===== config.mk =====
export PLATFORM = asap7
export DESIGN_NAME = verin_butee_guard
export DESIGN_NICKNAME = d
export VERILOG_FILES = /design/src/rtl/verin_pkg.sv /design/src/rtl/mcp3201_spi_rx.sv /design/src/rtl/verin_butee_guard.sv
export SDC_FILE = /design/constraint.sdc
export NUM_CORES = 1
export LEC_CHECK = 0
export BUFFER_PORTS_ARGS = -buffer_cell BUFx2_ASAP7_75t_R
export CAP_MARGIN = 40
export CELL_PAD_IN_SITES_DETAIL_PLACEMENT = 1
export CELL_PAD_IN_SITES_GLOBAL_PLACEMENT = 1
export CORE_ASPECT_RATIO = 2
export CORE_UTILIZATION = 49
export CORNER = BC
export CTS_CLUSTER_DIAMETER = 25
export DETAILED_ROUTE_END_ITERATION = 10
export PLACE_DENSITY = 0.81
export SLEW_MARGIN = 20
export SYNTH_ARGS = -nofsm -noshare
export SYNTH_HDL_FRONTEND = slang
export SYNTH_HIERARCHICAL = 1
export SYNTH_MINIMUM_KEEP_SIZE = 0
export SYNTH_SLANG_ARGS = --single-unit

===== constraint.sdc =====
# times in ps, capacitances in fF
create_clock -name clk -period 420 [get_ports clk]
set_clock_uncertainty 20 [all_clocks]
set_input_delay 21 -clock clk [delete_from_list [all_inputs] [get_ports clk]]
set_output_delay 21 -clock clk [all_outputs]
set_load 0.5 [all_outputs]

===== src/rtl/verin_pkg.sv =====
// Shared constants and state type for the bar-angle acquisition path of the
// verin end-stop guard.
package verin_pkg;

   localparam int ADC_BITS            = 12;
   localparam int ADC_FRAME           = 15;
   localparam int ADC_FIRST_DATA_EDGE = 4;

   typedef enum logic [1:0] {
      IDLE,
      CS_SETUP,
      SHIFT,
      DONE
   } adc_state_t;

endpackage


===== src/rtl/mcp3201_spi_rx.sv =====
// MCP3201 read-only SPI receiver: one 15-period SCLK frame per start pulse,
// 12 data bits captured MSB first and presented with a one-clock valid.
module mcp3201_spi_rx
   import verin_pkg::*;
#(
   parameter int SCLK_HALF = 25
) (
   input  logic                clk,
   input  logic                reset_n,
   input  logic                start,
   input  logic                adc_miso,
   output logic                adc_cs_n,
   output logic                adc_sclk,
   output logic [ADC_BITS-1:0] angle,
   output logic                angle_valid
);

   localparam int DIV_W = (SCLK_HALF > 1) ? $clog2(SCLK_HALF) : 1;
   localparam logic [DIV_W-1:0] DIV_LAST   = DIV_W'(SCLK_HALF - 1);
   localparam logic [4:0]       HALF_LAST  = 5'(2 * ADC_FRAME - 1);
   localparam logic [3:0]       FIRST_PAIR = 4'(ADC_FIRST_DATA_EDGE - 1);

   adc_state_t          state;
   logic [DIV_W-1:0]    div_cnt;
   logic [4:0]          half_cnt;
   logic [ADC_BITS-1:0] shift_reg;

   // half_cnt counts SCLK half-periods; half_cnt[4:1] is the number of rising
   // edges already issued, so a rise ending half 2k is edge k+1.
   always_ff @(posedge clk or negedge reset_n) begin
      if (!reset_n) begin
         state       <= IDLE;
         adc_cs_n    <= 1'b1;
         adc_sclk    <= 1'b0;
         div_cnt     <= '0;
         half_cnt    <= '0;
         shift_reg   <= '0;
         angle       <= '0;
         angle_valid <= 1'b0;
      end else begin
         angle_valid <= 1'b0;
         case (state)
            IDLE: begin
               if (start) begin
                  state    <= CS_SETUP;
                  adc_cs_n <= 1'b0;
                  div_cnt  <= '0;
               end
            end
            CS_SETUP: begin
               if (div_cnt == DIV_LAST) begin
                  div_cnt  <= '0;
                  half_cnt <= '0;
                  state    <= SHIFT;
               end else begin
                  div_cnt <= div_cnt + 1'b1;
               end
            end
            SHIFT: begin
               if (div_cnt == DIV_LAST) begin
                  div_cnt  <= '0;
                  adc_sclk <= ~adc_sclk;
                  if (!adc_sclk && (half_cnt[4:1] >= FIRST_PAIR))
                     shift_reg <= {shift_reg[ADC_BITS-2:0], adc_miso};
                  if (half_cnt == HALF_LAST) begin
                     adc_cs_n <= 1'b1;
                     state    <= DONE;
                  end else begin
                     half_cnt <= half_cnt + 1'b1;
                  end
               end else begin
                  div_cnt <= div_cnt + 1'b1;
               end
            end
            DONE: begin
               angle       <= shift_reg;
               angle_valid <= 1'b1;
               state       <= IDLE;
            end
            default: state <= IDLE;
         endcase
      end
   end

endmodule


===== src/rtl/verin_butee_guard.sv =====
// End-stop guard for the actuator: periodic angle acquisition, hysteretic
// fin_course flags against the software end-stops, and motor enable gating.
module verin_butee_guard
   import verin_pkg::*;
#(
   parameter int SCLK_HALF  = 25,
   parameter int ACQ_PERIOD = 500000,
   parameter int HYST       = 4
) (
   input  logic                clk,
   input  logic                reset_n,
   input  logic [ADC_BITS-1:0] butee_g,
   input  logic [ADC_BITS-1:0] butee_d,
   input  logic                sens,
   input  logic                enable_in,
   input  logic                adc_miso,
   output logic                adc_cs_n,
   output logic                adc_sclk,
   output logic [ADC_BITS-1:0] angle,
   output logic                angle_valid,
   output logic                fin_course_g,
   output logic                fin_course_d,
   output logic                enable_out
);

   localparam int PER_W = (ACQ_PERIOD > 1) ? $clog2(ACQ_PERIOD) : 1;
   localparam logic [PER_W-1:0]  PER_LAST = PER_W'(ACQ_PERIOD - 1);
   localparam logic [ADC_BITS:0] HYST_X   = (ADC_BITS + 1)'(HYST);
   localparam logic [ADC_BITS:0] ADC_MAX  = (ADC_BITS + 1)'((1 << ADC_BITS) - 1);

   logic [PER_W-1:0]  period_cnt;
   logic              start_q;
   logic              primed;
   logic [ADC_BITS:0] angle_x;
   logic [ADC_BITS:0] butee_d_x;
   logic [ADC_BITS:0] angle_plus_hyst;
   logic [ADC_BITS:0] g_sum;
   logic [ADC_BITS:0] g_clear_lvl;

   mcp3201_spi_rx #(.SCLK_HALF(SCLK_HALF)) u_spi_rx (
      .clk         (clk),
      .reset_n     (reset_n),
      .start       (start_q),
      .adc_miso    (adc_miso),
      .adc_cs_n    (adc_cs_n),
      .adc_sclk    (adc_sclk),
      .angle       (angle),
      .angle_valid (angle_valid)
   );

   always_ff @(posedge clk or negedge reset_n) begin
      if (!reset_n) begin
         period_cnt <= '0;
         start_q    <= 1'b0;
      end else begin
         start_q    <= (period_cnt == PER_LAST);
         period_cnt <= (period_cnt == PER_LAST) ? '0 : period_cnt + 1'b1;
      end
   end

   // Comparisons are done one bit wider so the hysteresis offsets never wrap;
   // the left clear level saturates at full scale so it can become unreachable.
   always_comb begin
      angle_x         = {1'b0, angle};
      butee_d_x       = {1'b0, butee_d};
      angle_plus_hyst = angle_x + HYST_X;
      g_sum           = {1'b0, butee_g} + HYST_X;
      g_clear_lvl     = (g_sum > ADC_MAX) ? ADC_MAX : g_sum;
   end

   always_ff @(posedge clk or negedge reset_n) begin
      if (!reset_n) begin
         fin_course_d <= 1'b0;
         fin_course_g <= 1'b0;
         primed       <= 1'b0;
      end else if (angle_valid) begin
         primed <= 1'b1;
         if (angle_x >= butee_d_x)
            fin_course_d <= 1'b1;
         else if (angle_plus_hyst < butee_d_x)
            fin_course_d <= 1'b0;
         if (angle <= butee_g)
            fin_course_g <= 1'b1;
         else if (angle_x > g_clear_lvl)
            fin_course_g <= 1'b0;
      end
   end

   // Both flags at once means the stops overlap, so no direction is safe.
   always_ff @(posedge clk or negedge reset_n) begin
      if (!reset_n)
         enable_out <= 1'b0;
      else
         enable_out <= primed & enable_in
                       & ~(sens ? fin_course_d : fin_course_g)
                       & ~(fin_course_d & fin_course_g);
   end

endmodule

===== asap7_excerpts/config.mk =====
# Some lines of asap7/config.mk
# A value set with ?= is a default, which the design's own settings replace.
export DONT_USE_CELLS          = *x1p*_ASAP7* *xp*_ASAP7*
export DONT_USE_CELLS          += SDF* ICG*
export IO_PLACER_H             ?= M4
export IO_PLACER_V             ?= M5
export MIN_ROUTING_LAYER       ?= M2
export MIN_CLK_ROUTING_LAYER   ?= M4
export MAX_ROUTING_LAYER       ?= M7

===== asap7_excerpts/tech.lef =====
# Some lines of asap7/lef/asap7_tech_1x_201209.lef
LAYER M2
  TYPE ROUTING ;
  DIRECTION HORIZONTAL ;
  WIDTH 0.018 ;
  PITCH 0.045 0.036 ;
END M2
LAYER M3
  TYPE ROUTING ;
  DIRECTION VERTICAL ;
  PITCH 0.036 ;
  WIDTH 0.018 ;
END M3
LAYER M4
  TYPE ROUTING ;
  DIRECTION HORIZONTAL ;
  PITCH 0.048 ;
  WIDTH 0.024 ;
END M4
LAYER M5
  TYPE ROUTING ;
  DIRECTION VERTICAL ;
  PITCH 0.048 ;
  WIDTH 0.024 ;
END M5
LAYER M6
  TYPE ROUTING ;
  DIRECTION HORIZONTAL ;
  PITCH 0.064 ;
  WIDTH 0.032 ;
END M6
LAYER M7
  TYPE ROUTING ;
  DIRECTION VERTICAL ;
  PITCH 0.064 ;
  WIDTH 0.032 ;
  TYPE ROUTING ;
  DIRECTION VERTICAL ;
END M7
# Some lines of asap7/lef/asap7sc7p5t_28_R_1x_220121a.lef
SITE asap7sc7p5t
  CLASS CORE ;
  SIZE 0.054 BY 0.270 ;
END asap7sc7p5t

===== asap7_excerpts/setRC.tcl =====
# Some lines of asap7/setRC.tcl
# kohm/um and fF/um, for estimates until the routed wires are extracted.
set_layer_rc -layer M2 -resistance 4.62311E-02 -capacitance 1.84542E-01
set_layer_rc -layer M3 -resistance 3.63251E-02 -capacitance 1.53955E-01
set_layer_rc -layer M4 -resistance 2.03083E-02 -capacitance 1.89434E-01
set_layer_rc -layer M5 -resistance 1.93005E-02 -capacitance 1.71593E-01
set_layer_rc -layer M6 -resistance 1.18619E-02 -capacitance 1.76146E-01
set_layer_rc -layer M7 -resistance 1.25311E-02 -capacitance 1.47030E-01
set_wire_rc -signal -resistance 3.23151E-02 -capacitance 1.73323E-01
set_wire_rc -clock -resistance 5.13971E-02 -capacitance 1.44549E-01

===== asap7_excerpts/cells.lib =====
/* An excerpt, not the whole library; the values are those that the flow read. It holds, for a
   selection of cell families, the type with the most instances after synthesis (run 1). It also
   covers part of the worst setup path after layout (run 1). Some of that path's arcs have their
   delay table, in full. Units and nominal conditions, the same in each file, are given once.
   Everything else is left out. */
/* asap7/lib/NLDM/asap7sc7p5t_INVBUF_RVT_FF_nldm_220122.lib.gz */
library (asap7sc7p5t_INVBUF_RVT_FF_nldm_211120) {
  delay_model : table_lookup;
  capacitive_load_unit (1,ff);
  leakage_power_unit : "1pW";
  time_unit : "1ps";
  voltage_unit : "1V";
  nom_temperature : 0;
  nom_voltage : 0.77;
  operating_conditions (PVT_0P77V_0C) {
    process : 1;
    temperature : 0;
    voltage : 0.77;
  }
  cell (INVx1_ASAP7_75t_R) {
    area : 0.04374;
    leakage_power () {
      value : 32.6162;
    }
    pin (Y) {
      direction : output;
      function : "!A";
    }
    pin (A) {
      direction : input;
      capacitance : 0.683716;
    }
  }
}
/* asap7/lib/NLDM/asap7sc7p5t_SIMPLE_RVT_FF_nldm_211120.lib.gz */
library (asap7sc7p5t_SIMPLE_RVT_FF_nldm_250407) {
  lu_table_template (delay_template_7x7) {
    variable_1 : input_net_transition;
    variable_2 : total_output_net_capacitance;
  }
  cell (NAND2x1_ASAP7_75t_R) {
    area : 0.08748;
    cell_leakage_power : 73.0228;
    leakage_power () {
      value : 73.0228;
    }
    pin (Y) {
      direction : output;
      function : "(!A) + (!B)";
    }
    pin (A) {
      direction : input;
      capacitance : 1.07898;
    }
    pin (B) {
      direction : input;
      capacitance : 1.08055;
    }
  }
  cell (OR5x1_ASAP7_75t_R) {
    area : 0.11664;
    pin (Y) {
      direction : output;
      function : "(A) + (B) + (C) + (D) + (E)";
      timing () {
        related_pin : "E";
        timing_sense : positive_unate;
        timing_type : combinational;
        cell_fall (delay_template_7x7) {
          index_1 ("5, 10, 20, 40, 80, 160, 320");
          index_2 ("0.72, 1.44, 2.88, 5.76, 11.52, 23.04, 46.08");
          values ( \
            "31.5083, 34.6834, 39.835, 48.3359, 63.0679, 90.3514, 143.77", \
            "32.3439, 35.5111, 40.6736, 49.1681, 63.9006, 91.1815, 144.6", \
            "33.7983, 36.968, 42.1233, 50.6051, 65.3382, 92.6386, 146.06", \
            "36.176, 39.3605, 44.5211, 53.0345, 67.7755, 95.0875, 148.482", \
            "39.1863, 42.4702, 47.7857, 56.4203, 71.3412, 98.781, 152.188", \
            "43.464, 46.8916, 52.3713, 61.2829, 76.4368, 104.05, 157.606", \
            "50.9656, 54.6716, 60.5459, 69.905, 85.5438, 113.487, 167.243" \
          );
        }
      }
    }
    pin (A) {
      direction : input;
      capacitance : 0.56734;
    }
    pin (B) {
      direction : input;
      capacitance : 0.522478;
    }
    pin (C) {
      direction : input;
      capacitance : 0.520474;
    }
    pin (D) {
      direction : input;
      capacitance : 0.52088;
    }
    pin (E) {
      direction : input;
      capacitance : 0.561649;
    }
  }
}
/* asap7/lib/NLDM/asap7sc7p5t_SEQ_RVT_FF_nldm_220123.lib */
library (asap7sc7p5t_SEQ_RVT_FF_nldm_220123) {
  lu_table_template (delay_template_7x7) {
    variable_1 : input_net_transition;
    variable_2 : total_output_net_capacitance;
  }
  cell (DFFASRHQNx1_ASAP7_75t_R) {
    area : 0.37908;
    leakage_power () {
      value : 190.671;
    }
    pin (QN) {
      direction : output;
      function : "IQN";
      timing () {
        related_pin : "CLK";
        timing_sense : non_unate;
        timing_type : rising_edge;
        cell_fall (delay_template_7x7) {
          index_1 ("5, 10, 20, 40, 80, 160, 320");
          index_2 ("0.72, 1.44, 2.88, 5.76, 11.52, 23.04, 46.08");
          values ( \
            "36.5224, 40.4407, 46.7566, 56.3899, 71.9257, 99.6584, 153.253", \
            "38.0546, 41.9779, 48.2945, 57.9249, 73.4601, 101.169, 154.744", \
            "40.8568, 44.7739, 51.0991, 60.73, 76.2625, 103.966, 157.508", \
            "45.0069, 48.9207, 55.2367, 64.8754, 80.4174, 108.155, 161.747", \
            "50.5199, 54.4289, 60.7485, 70.3828, 85.9414, 113.695, 167.257", \
            "57.7569, 61.6462, 67.9493, 77.5765, 93.1119, 120.851, 174.49", \
            "66.8251, 70.6945, 76.9778, 86.5942, 102.135, 129.85, 183.41" \
          );
        }
      }
    }
    pin (CLK) {
      direction : input;
      capacitance : 0.503152;
    }
    pin (D) {
      direction : input;
      capacitance : 0.623429;
    }
    pin (RESETN) {
      direction : input;
      capacitance : 0.802909;
    }
    pin (SETN) {
      direction : input;
      capacitance : 1.16446;
    }
    ff (IQN,IQNN) {
      clear : "!SETN";
      clocked_on : "CLK";
      next_state : "!D";
      preset : "!RESETN";
    }
  }
}

# Word level (Yosys, flattened, before mapping)
# Index checks and enable logic that the tools add are counted.
[totals] regBits=63 elab_cells=84 in_bits=29
[classes] mux=24 n_addsub=5 bitwise_logic=7 n_eq_ne=11 n_reduce_logical=17 magnitude_cmp=6
[op_table] cell="$add 12x3->13 const B" n=2
[op_table] cell="$mux 5" n=5
[op_table] cell="$pmux 5 s2" n=2
[op_table] cell="$add 19x1->19 const B" n=1
[op_table] cell="$eq 19x19->1 const B" n=1
[op_table] cell="$mux 19" n=1
[op_table] cell="$gt 12x13->1" n=1
[op_table] cell="$gt 13x12->1 const B" n=1
[op_table] cell="$lt 13x12->1" n=1
[op_table] cell="$mux 13" n=1
[op_table] cell="$ge 12x12->1" n=1
[op_table] cell="$le 12x12->1" n=1
[op_table] cell="$reduce_and 4->1" n=3
[op_table] cell="$add 5x1->5 const B" n=2
[op_table] cell="$eq 5x5->1 const B" n=2
[op_table] cell="$reduce_bool 2->1" n=5
[op_table] cell="$mux 1" n=9
[op_table] cell="$mux 2" n=4
[op_table] cell="$pmux 2 s4" n=1
[op_table] cell="$reduce_and 2->1" n=4
[op_table] cell="$ne 2x1->1 const B" n=3
[op_table] cell="$and 1x1->1" n=4
[op_table] cell="$eq 2x2->1 const B" n=2
[op_table] cell="$ge 4x2->1 const B" n=1
[op_table] cell="9 further kinds" n=12

# Depth between registers and ports, before layout
# Gate-level depths: netlist (run 1).
[logic_depth] ltp_word=6 depth_mapped=10 depth_no_buf=9

# Hierarchy
# Netlist (run 1), hierarchy kept.
[by_module_without_submodules] module="verin_butee_guard" cells_per_inst=309 n_inst=1 area_each_um2=39.716
[by_module_without_submodules] module="mcp3201_spi_rx" cells_per_inst=200 n_inst=1 area_each_um2=29.904

# Worst setup path before layout (run 1)
# Ideal clock, no wire load.
[synth_path] path_type="register -> register" from="register period_cnt[0]" to="register period_cnt[18]" path_stages_with_launch=10 setup_ps=14.6 t_arrival_ps=286.3 required_ps=385.4 slack_ps=99.1 cell_sequence="DFFASRHQNx1 > OR5x1 > BUFx3 > OR4x2 > OR5x1 > OR2x2 > OR3x2 > OR2x2 > XOR2x2 > AND2x2"
[synth_via] elab_chain_len=2 elab_cells_between_ends=3 cone_classes="add/sub: 1; eq/ne: 1; mux: 1"
[synth_lines] item="from (decl)" line="verin_butee_guard.sv:31" text="logic [PER_W-1:0] period_cnt;"
[synth_lines] item="from (signal assigned)" line="verin_butee_guard.sv:57" text="period_cnt <= (period_cnt == PER_LAST) ? '0 : period_cnt + 1'b1;"
[synth_lines] item="$add 19x1->19 or $eq 19x19->1 (tied branches)" line="verin_butee_guard.sv:57"
[synth_lines] item="$mux 19 (*)" line="verin_butee_guard.sv:57"
# Every way passes the cells marked *; elsewhere a longest branch is shown, timed or not.
# A chain may end at the register's enable or synchronous reset.

# Worst setup path in the final report (run 1)
# Ends and elaborated chain as after synthesis.

# Use of the excerpt's cells after synthesis (run 1)
[synth_cells_by_type] cell_type="DFFASRHQNx1" n=63 total_area_um2=23.882
[synth_cells_by_type] cell_type="INVx1" n=60 total_area_um2=2.624
[synth_cells_by_type] cell_type="NAND2x1" n=31 total_area_um2=2.712
[synth_cells_by_type] cell_type="OR5x1" n=8 total_area_um2=0.933
[synth_cells_by_type] cell_type="other types (41)" n=347 total_area_um2=39.468
[synth_cells_by_type] cell_type="total" n=509 total_area_um2=69.620

# Cell delays on the worst setup path of the routed design (run 1)
# Extracted parasitics: loads include the wires, and delays are computed at the effective capacitance, not at the whole load.
[layout_launch] path_type="register -> register" launch_clock_arrival_ps=44.5
[layout_path_arcs] cell_type="DFFASRHQNx1" pins="CLK -> QN" edge_in_out="rise -> fall" input_wire_delay_ps=0.0 in_slew_ps=15.0 load_fF=4.42 cell_delay_ps=54.6
[layout_path_arcs] cell_type="OR5x1" pins="E -> Y" edge_in_out="fall -> fall" input_wire_delay_ps=0.5 in_slew_ps=36.2 load_fF=5.52 cell_delay_ps=51.6
[layout_path_arcs] cell_type="OR4x2" pins="D -> Y" edge_in_out="fall -> fall" input_wire_delay_ps=0.5 in_slew_ps=36.8 load_fF=3.55 cell_delay_ps=40.5
[layout_path_arcs] cell_type="OR5x1" pins="E -> Y" edge_in_out="fall -> fall" input_wire_delay_ps=0.2 in_slew_ps=18.3 load_fF=2.47 cell_delay_ps=40.3
[layout_path_arcs] cell_type="OR2x2" pins="B -> Y" edge_in_out="fall -> fall" input_wire_delay_ps=0.2 in_slew_ps=21.3 load_fF=2.88 cell_delay_ps=23.4
[layout_path_arcs] cell_type="OR3x2" pins="C -> Y" edge_in_out="fall -> fall" input_wire_delay_ps=0.2 in_slew_ps=11.9 load_fF=3.88 cell_delay_ps=30.1
[layout_path_arcs] cell_type="OR2x2" pins="B -> Y" edge_in_out="fall -> fall" input_wire_delay_ps=0.1 in_slew_ps=17.1 load_fF=1.75 cell_delay_ps=20.3
[layout_path_arcs] cell_type="XOR2x2" pins="B -> Y" edge_in_out="fall -> rise" input_wire_delay_ps=0.1 in_slew_ps=8.9 load_fF=0.72 cell_delay_ps=23.7
[layout_path_arcs] cell_type="AND2x2" pins="B -> Y" edge_in_out="rise -> rise" input_wire_delay_ps=0.1 in_slew_ps=6.8 load_fF=0.82 cell_delay_ps=14.0
[layout_path_end] t_arrival_ps=344.9 required_ps=431.8 slack_ps=86.9

==> results of run 1 <==
[cells by family after synthesis]
logic type / synth area share [%]
buffers and inverters: 7.83
other: 0.126
XOR/XNOR: 7.37
AO/OA/AOI/OAI: 24.1
AND/OR/NAND/NOR: 24.2
adder cells (fa/ha/maj): 2.07
flip-flops: 34.3
[cell usage after synthesis, types with 2 or more instances]
cell	n
OR3x4	3
TIEHIx1	2
NOR3x1	5
OA221x2	2
AO21x1	23
OAI22x1	4
NAND2x1	31
OR3x1	14
OA21x2	25
OAI21x1	15
XOR2x2	13
OA31x2	2
AO32x1	3
AO211x2	3
AND5x1	9
OR2x2	10
AND4x1	23
AND3x1	15
BUFx3	4
INVx1	60
AOI221x1	2
OR5x1	8
OA222x2	3
AO221x1	8
NOR2x1	10
AOI21x1	20
NAND3x1	3
AO31x2	4
DFFASRHQNx1	63
OR3x2	2
AND2x2	29
XNOR2x2	19
BUFx6f	3
OA211x2	10
OR4x1	7
BUFx2	28
AO22x1	5
AOI22x1	2
MAJx2	11
[area by class of cell]
class                      count  share of cell area (%)
sequential                    63                    29.7
tie                           63                    3.42
clock inverter                 1                  0.0906
inverter                      60                    3.26
tap                          124                    4.49
timing repair buffer          67                    6.70
clock buffer                  15                    2.41
multi-input combinational    349                    49.9
[final timing paths]
path	startpoint	end	cells past startpoint
max reg2reg	period_cnt[0]	period_cnt[18]	8
min in group clk	butee_d[9]	fin_course_d	5
min reg2reg	primed	primed	1
max in group asynchronous	reset_n	u_spi_rx/shift_reg[0]	5
min	reset_n	period_cnt[13]	5
max	period_cnt[0]	period_cnt[18]	8
[metrics by stage]
step | instance area [um2] | hold WS [ps] | std cells | util, %
floorplan | 72.3 | -24.8 | 570 | -
global placement | 76.5 | 11.9 | 706 | 54.6
detailed placement | 77.2 | 9.05 | 708 | 55.1
CTS | 80.5 | 3.40 | 742 | 57.4
global route | 80.5 | 4.23 | 742 | 57.4
finish | 80.5 | 3.41 | 742 | 57.4
[placed cells by master (no fill, tap or decap), types with 4 or more instances in the layout]
| master | netlist | final |
|---|---|---|
| AND5x1 | 9 | 9 |
| AND3x1 | 15 | 15 |
| AO221x1 | 8 | 8 |
| INVx1 | 60 | 60 |
| BUFx4 | 0 | 9 |
| XOR2x2 | 13 | 13 |
| AND2x2 | 29 | 29 |
| TIEHIx1 | 2 | 63 |
| BUFx2 | 28 | 66 |
| OR5x1 | 8 | 8 |
| XNOR2x2 | 19 | 19 |
| OA211x2 | 10 | 10 |
| AO22x1 | 5 | 5 |
| OR2x2 | 10 | 10 |
| OR4x1 | 7 | 7 |
| AND4x1 | 23 | 23 |
| AO21x1 | 23 | 23 |
| MAJx2 | 11 | 11 |
| DFFASRHQNx1 | 63 | 63 |
| OAI21x1 | 15 | 15 |
| OA21x2 | 25 | 25 |
| NOR2x1 | 10 | 10 |
| NAND2x1 | 31 | 31 |
| OR3x1 | 14 | 14 |
| AO31x2 | 4 | 4 |
| AOI21x1 | 20 | 20 |
| NOR3x1 | 5 | 5 |
| OAI22x1 | 4 | 4 |
[metal layers]
| layer | vias to the layer above | track usage (%) |
|---|---|---|
| M1 | 1953 | - |
| M2 | 2842 | 20.2 |
| M3 | 188 | 18.1 |
| M4 | 27 | 2.29 |
| M5 | 0 | 1.78 |
| M6 | 0 | 0 |
| M7 | - | 0 |
[power breakdown]
group / switching [mW] / total [mW] / internal [mW]
sequential: 0 / 0.126 / 0.126
combinational: 0.0301 / 0.0524 / 0.0222
clock: 0.0799 / 0.196 / 0.117
[critical path: stages (launching register included)]
cell,delay (ps)
DFFASRHQNx1,55
OR5x1,52
OR4x2,41
OR5x1,40
OR2x2,23
OR3x2,30
OR2x2,20
XOR2x2,24
AND2x2,14
==> results by group, run 1 <==
Yosys
  – Unique masters post-synth: 45
  – Yosys top cell area share: 34.3%
  – Syn. warnings: 33
  – Asr flop ratio synth: 100%
  – Syn Inst Count: between 500 and 600
  – Area leader, netlist: DFFASRHQNx1
  – Sequential fraction of the synthesis area: between 30% and 40%
  – Cells taking the most area after synthesis: DFFASRHQNx1 34%, XNOR2x2 4.4%, NAND2x1 3.9%, INVx1 3.8%, OA21x2 3.7%
  – Mapped cell area: between 60 and 70 um2
  – Syn Area/Cell: about 0.14 um2
  – Top_reg_cell synth: DFFASRHQNx1
  – Number of synthesized register bits: 63

Hold path
  – Worst Hold Class: input pin to async pin

Pwr
  – PnR Total Power: approximately 0.37 mW
  – P_leak: about 45 nW
  – Power per cell area: between 4000 and 5000 nW/um2
  – Peak supply drop: between 2 and 2.5 mV

Detailed routing
  – Highest routed layer: M5
  – Drt wl/cell: ~1.9 um
  – Via count: between 5000 and 6000
  – M4 WL: ~88 um
  – Routed wl M3: around 720 um
  – Vias per Instance: 6.75
  – DR pass1 iterations: 3
  – Residual DRC: 0
  – M2 Wirelength: between 500 and 600 um
  – Post-Route WL: about 1400 um
  – DRT antenna net count: 0
  – DR iter-0 viols: approximately 140

Placed design
  – IO buf count: 46
  – GPL Wtd Cong: 0.525
  – Dpl ws: between 80 and 90 ps
  – DPL Wire Length: roughly 1000 um

Global routing
  – Largest net degree at the start of global routing: 27
  – Global Route Usage Sum: roughly 8.7%
  – Number of global-route vias before repair: around 4800
  – Global-route wire length before repair: 2290 um
  – Grt ovf: 0

Critical path
  – Setup slack, reg-to-reg: 87 ps
  – Endpoint type of the worst setup path: flop
  – Worst path arrival time: roughly 340 ps
  – Worst Setup Start Kind: flop
  – Worst path required time: 432 ps
  – CP Max Fanout: 6
  – Critical path type: flop to flop

Clocking
  – CTS tree: done
  – Cts hold-fix bufs: 18
  – Clock Latency Late Sink: roughly 45 ps
  – Inserted Clock Buffers: 9
  – H-tree depth: 3
  – Clock-pin slew on the worst setup and hold paths: around 16 ps
  – Postcts setup bufs: 0
  – Clock root cell: BUFx4
  – Clk sinks: 63
  – CTS max path bufs: 2
  – # resized after CTS: 0

Finish
  – Max reg flops: 19
  – Register area: 23.9 um2
  – N_diodes: 0
  – Nets: about 640
  – Layout area overhead: 15.6%
  – Multi-input logic area: between 40 and 50 um2
  – Share of cells above drive strength 1: ~36%
  – Fillers: slightly above 1000

Die
  – Num ports: 47
  – Initial Util: 49.7%
  – Core area: ~140 um2
  – Die X-Extent: about 10 um
  – Die H: about 19 um
  – Row cnt: 62
  – Die area: between 150 and 200 um2

STA
  – Crit share post-route: approximately four fifths
  – RSZ-0062 raised after global routing: false
  – Final-report hold violation count: 0
  – Tmin final: 333 ps
  – Slew @ Worst Pin: 141 ps
  – Final setup margin: 86.9 ps
  – Fmax: around 3000 MHz
  – Max-Slew Margin vs Limit: a little under three fifths
  – TNS Setup: 0 ps
  – Pins Over Slew Limit: 0
  – # setup viols final: 0

Job
  – Max Cap Viol: 0

Status
  – Outcome: finished clean
(Power assumes the default switching activity.)
==> inputs of run 2 (changes only) <==
==> constraint.sdc (replaced) <==
# times in ps, capacitances in fF
create_clock -name clk -period 340 [get_ports clk]
set_clock_uncertainty 20 [all_clocks]
set_input_delay 17 -clock clk [delete_from_list [all_inputs] [get_ports clk]]
set_output_delay 17 -clock clk [all_outputs]
set_load 0.5 [all_outputs]
==> run 2 against run 1 <==
- power is 24% higher
- critical path type unchanged
- register-to-register slack worse by 64 ps
- largest cell class unchanged
- final cell count increased by 1.1%
- clock-buffer cell count is the same
==> results by group, run 2 (synthesis results as in run 1) <==
Detailed routing
  – Residual DRC: 0
  – Via count: around 5000
  – Vias per Instance: roughly 6.7
  – DRT antenna net count: 0
  – Post-Route WL: 1400 um
  – DR iter-0 viols: ~110
  – DR pass1 iterations: 4
  – Drt wl/cell: approximately 1.9 um

Clocking
  – CTS max path bufs: 2
  – Inserted Clock Buffers: 9
  – CTS tree: done
  – Postcts setup bufs: 0
  – H-tree depth: 3
  – # resized after CTS: 0
  – Clock-pin slew on the worst setup and hold paths: approximately 15 ps
  – Clock root cell: BUFx4
  – Cts hold-fix bufs: 23
  – Clk sinks: 63
  – Clock Latency Late Sink: approximately 46 ps

Die
  – Die X-Extent: 10.4 um
  – Num ports: 47
  – Die H: between 15 and 20 um
  – Row cnt: 62
  – Die area: 197 um2
  – Core area: 140 um2
  – Initial Util: 49.7%

STA
  – # setup viols final: 0
  – Final-report hold violation count: 0
  – Tmin final: 317 ps
  – Pins Over Slew Limit: 0
  – Slew @ Worst Pin: 162 ps
  – Crit share post-route: ~93%
  – TNS Setup: 0 ps
  – RSZ-0062 raised after global routing: false
  – Max-Slew Margin vs Limit: 49.3%
  – Fmax: 3160 MHz

Global routing
  – M4 Resource Use GR: about 2.4%
  – Global Route Usage Sum: about 8.9%
  – Number of global-route vias before repair: ~4900
  – Global-route wire length before repair: roughly 2400 um
  – Global routing usage on M3: approximately a fifth
  – Largest net degree at the start of global routing: 44
  – Grt ovf: 0
  – GR Util M2: 20.4%
  – GR peak layer: M2

Critical path
  – Worst path required time: 352 ps
  – Setup slack, reg-to-reg: 23 ps
  – Worst path arrival time: 329 ps
  – Critical path type: flop to flop
  – CP Max Fanout: 5
  – Endpoint type of the worst setup path: flop
  – Worst Setup Start Kind: flop

Pwr
  – Power per cell area: around 5800 nW/um2
  – Peak supply drop: between 2 and 2.5 mV
  – P_leak: 45.2 nW

Finish
  – Nets: 650
  – N_diodes: 0
  – Fillers: around 1100
  – Layout area overhead: 15.9%
  – Max reg flops: 19
  – Cell area after layout: roughly 81 um2
  – Share of cells above drive strength 1: around 37%
  – Commonest non-fill, non-tap cell in the layout: BUFx2
  – Most frequent cells in the layout: 70 x BUFx2, 63 x DFFASRHQNx1, 63 x TIEHIx1, 60 x INVx1, 31 x NAND2x1

Hold path
  – Worst Hold Class: input pin to flop

Placed design
  – GPL Wtd Cong: approximately 0.54
  – DPL Wire Length: approximately 1000 um
  – IO buf count: 46
  – Dpl cell area: about 77 um2

Job
  – Max Cap Viol: 0

Status
  – Outcome: finished clean
==> run 2: path summary, 6_finish.rpt <==
| kind | start | to | depth (start not counted) |
|---|---|---|---|
| min reg2reg | primed | primed | 1 |
| max reg2reg | period_cnt[1] | period_cnt[18] | 8 |
| max | period_cnt[1] | period_cnt[18] | 8 |
| min in group asynchronous | reset_n | u_spi_rx/adc_cs_n | 7 |
| min | enable_in | enable_out | 6 |
| max in group asynchronous | reset_n | u_spi_rx/angle[7] | 7 |
==> run 2: power breakdown <==
group	switching (mW)	total (mW)	leakage [nW]	internal, mW
sequential	0	0.156	6.39	0.156
clock	0.101	0.248	1.69	0.147
combinational	0.0370	0.0629	37.1	0.0258
==> run 2: stage by stage <==
| stage | hold slack (ps) | total power [mW] | cells | utilization (%) | worst slack (ps) |
|---|---|---|---|---|---|
| 2_1_floorplan | -28.8 | 0.201 | 570 | - | 19.1 |
| 3_3_place_gp | 8.05 | 0.218 | 711 | 54.9 | 30.1 |
| 3_5_place_dp | 7.98 | 0.218 | 711 | 54.9 | 27.2 |
| 4_1_cts | 5.73 | 0.467 | 750 | 57.6 | 24.3 |
| 5_1_grt | 6.84 | 0.479 | 750 | 57.6 | 19.0 |
| 6_report | 8.17 | 0.466 | 750 | 57.6 | 23.2 |
==> run 2: layout make-up <==
cell class / instances / area [um2] / share of cell area [%]
repair buffers: 75 / 5.55 / 6.88
clock buffers: 15 / 1.98 / 2.46
multi-input cells: 349 / 40.2 / 49.8
inverters: 60 / 2.62 / 3.25
flip-flops and latches: 63 / 23.9 / 29.6
tie cells: 63 / 2.76 / 3.42
clock inverters: 1 / 0.0729 / 0.0904
well taps: 124 / 3.62 / 4.48
==> run 2: routing by layer <==
layer	routed length (um)	vias up
M7	0	-
M6	0	0
M5	29	0
M4	80	29
M3	741	194
M2	549	2828
M1	-	1969
==> run 2: critical path, stage by stage, from the launching register on <==
cell and delay [ps]:
DFFASRHQNx1 53, OR5x1 39, OR4x2 38, OR5x1 41, OR2x2 24, OR3x2 30, OR2x2 21, XOR2x2 24
AND2x2 14
==> inputs of run 3 (changes only) <==
--- a/config.mk
+++ b/config.mk
@@ -10,11 +10,12 @@
 export CELL_PAD_IN_SITES_DETAIL_PLACEMENT = 1
 export CELL_PAD_IN_SITES_GLOBAL_PLACEMENT = 1
 export CORE_ASPECT_RATIO = 2
-export CORE_UTILIZATION = 49
+export CORE_MARGIN = 1.5
+export CORE_UTILIZATION = 44
 export CORNER = BC
 export CTS_CLUSTER_DIAMETER = 25
 export DETAILED_ROUTE_END_ITERATION = 10
-export PLACE_DENSITY = 0.81
+export PLACE_DENSITY = 0.77
 export SLEW_MARGIN = 20
 export SYNTH_ARGS = -nofsm -noshare
 export SYNTH_HDL_FRONTEND = slang
==> constraint.sdc (replaced) <==
# times in ps, capacitances in fF
create_clock -name clk -period 283 [get_ports clk]
set_clock_uncertainty 20 [all_clocks]
set_input_delay 14.15 -clock clk [delete_from_list [all_inputs] [get_ports clk]]
set_output_delay 14.15 -clock clk [all_outputs]
set_load 0.5 [all_outputs]
==> run 3 against run 2 <==
- the flow now finishes with violations (hold timing)
- sequential power increased by 20%
- first-iteration DRC count increased by 17%
- final cell count increased by 5.5%
- largest cell class unchanged
- largest power group unchanged
==> results by group, run 3 (synthesis results as in run 1) <==
Clocking
  – Clk sinks: 63
  – Clock-pin slew on the worst setup and hold paths: roughly 18 ps
  – Inserted Clock Buffers: 9
  – H-tree depth: 3
  – Clock Latency Late Sink: between 40 and 50 ps
  – Clock root cell: BUFx4
  – CTS tree: done
  – CTS max path bufs: 2

Finish
  – Commonest non-fill, non-tap cell in the layout: BUFx2
  – Layout area overhead: 19.9%
  – Most frequent cells in the layout: 73 x BUFx2, 63 x DFFASRHQNx1, 63 x TIEHIx1, 60 x INVx1, 36 x BUFx3
  – Share of cells above drive strength 1: 40.4%
  – Layout Utilization: 53.7%
  – Nets: 685
  – N_diodes: 0
  – Max reg flops: 19

STA
  – Crit share post-route: between 90% and 100%
  – Hold WS: -1.97 ps
  – TNS Setup: 0 ps
  – Slew @ Worst Pin: 101 ps
  – RSZ-0062 raised after global routing: true
  – # setup viols final: 0
  – Tmin final: ~280 ps
  – Max-Slew Margin vs Limit: just under 70%
  – Final-report hold violation count: 10
  – Pins Over Slew Limit: 0
  – Fmax: roughly 3600 MHz

Detailed routing
  – DR iter-0 viols: between 100 and 150
  – Post-Route WL: around 1700 um
  – Via count: ~5200
  – Vias per Instance: approximately 6.6
  – Residual DRC: 0
  – Routed wl M3: approximately 1100 um
  – M2 Wirelength: about 460 um
  – Drt wl/cell: 2.10 um
  – DRT antenna net count: 0
  – M4 WL: 61 um
  – DR pass1 iterations: 3

Global routing
  – Global-route wire length before repair: around 2600 um
  – Grt ovf: 0
  – Number of global-route vias before repair: approximately 5400
  – Global Route Usage Sum: between 8 and 9%
  – Largest net degree at the start of global routing: 38

Die
  – Die area: approximately 250 um2
  – Num ports: 47
  – Die H: around 21 um
  – Row cnt: 65
  – Die X-Extent: 11.9 um
  – Core area: around 160 um2
  – Initial Util: between 40% and 50%

Pwr
  – Peak supply drop: between 2 and 2.5 mV
  – P_leak: 48.5 nW
  – Power per cell area: approximately 6100 nW/um2

Critical path
  – Worst path required time: slightly below 300 ps
  – Critical path type: flop to flop
  – Cell Chain, Critical Path: OR5x1 -> OR4x2 -> OR5x1 -> OR2x2 -> OR3x2 -> OR2x2 -> XOR2x2 -> AND2x2
  – Slowest-stage cell, CP: DFFASRHQNx1
  – Worst path arrival time: about 300 ps
  – CP Max Fanout: 5
  – Crit-path max cell delay: about 44 ps
  – Crit path buf inv count: 0
  – Delay-heaviest family, CP: simple AND/OR/NAND/NOR gates
  – Worst Setup Start Kind: flop
  – Endpoint type of the worst setup path: flop
  – Setup slack, reg-to-reg: 1 ps

Placed design
  – DPL Wire Length: ~1300 um
  – IO buf count: 46
  – GPL Wtd Cong: around 0.58

Hold path
  – Worst Hold Class: input pin to async pin

Status
  – Failing checks: hold timing
  – Outcome: finished, violations left

Job
  – Max Cap Viol: 0
==> run 3: changes by cell type in the layout (fill, tap and decap cells not counted) <==
cell	delta
BUFx3	+30
BUFx2	+3
BUFx12	-2
BUFx8	-2
INVx4	+2
INVx5	+2
BUFx6f	+1
INVx3	+1
==> run 3: area by class of cell <==
cell class	count	area [um2]
Multi-Input combinational cell	349	40.2
Clock buffer	10	1.09
Tap cell	130	3.79
Inverter	60	2.62
Timing Repair Buffer	110	8.62
Sequential cell	63	23.9
Tie cell	63	2.76
Clock inverter	6	0.525
Fill cell	1140	71.9
==> run 3: final timing paths <==
kind,start,endpoint,depth (start not counted)
worst max-delay path,period_cnt[4],period_cnt[18],8
worst min-delay path,reset_n,u_spi_rx/angle[9],5
worst max register to register,period_cnt[4],period_cnt[18],8
worst min register to register,primed,primed,1
max in group asynchronous,reset_n,u_spi_rx/adc_cs_n,5
min in group clk,adc_miso,u_spi_rx/shift_reg[0],6
==> run 3: routing by layer <==
layer,vias to the layer above,track usage [%],share of wire (%)
M1,2039,-,-
M2,2930,12.6,28
M3,186,22.0,63
M4,58,1.55,3.7
M5,0,3.33,5.0
M6,0,0,0
M7,-,0,0
==> run 3: report_power, final <==
group,internal (mW),switching (mW),total [mW]
registers,0.187,0,0.187
clock network,0.105,0.139,0.244
logic,0.0343,0.0467,0.0810
==> run 3: through the flow <==
stage	hold WS (ps)	cell area, um2	worst slack, ps	total power [mW]	std cells
after detailed placement	5.54	79.5	-0.628	0.266	743
after CTS	0.709	83.1	1.20	0.515	787
after floorplan	-31.6	72.3	-23.7	0.241	570
after global placement	5.03	79.5	4.73	0.265	743
after global routing	0.227	83.5	-2.79	0.528	791
final	-1.97	83.5	1.48	0.512	791
==> run 3: worst register-to-register path, stage delays in order (launching register included) <==
cell and delay (ps):
DFFASRHQNx1 44, OR5x1 37, OR4x2 31, OR5x1 30, OR2x2 21, OR3x2 29
OR2x2 20, XOR2x2 23, AND2x2 14
==> run 3: timing repair <==
item	in CTS	in global routing
cloned	0	0
pin swaps	0	1
setup buffers	1	4
hold buffers	27	0
gates resized for setup	0	0
endpoints found under the hold margin	29	0
endpoints found under the setup margin	2	2
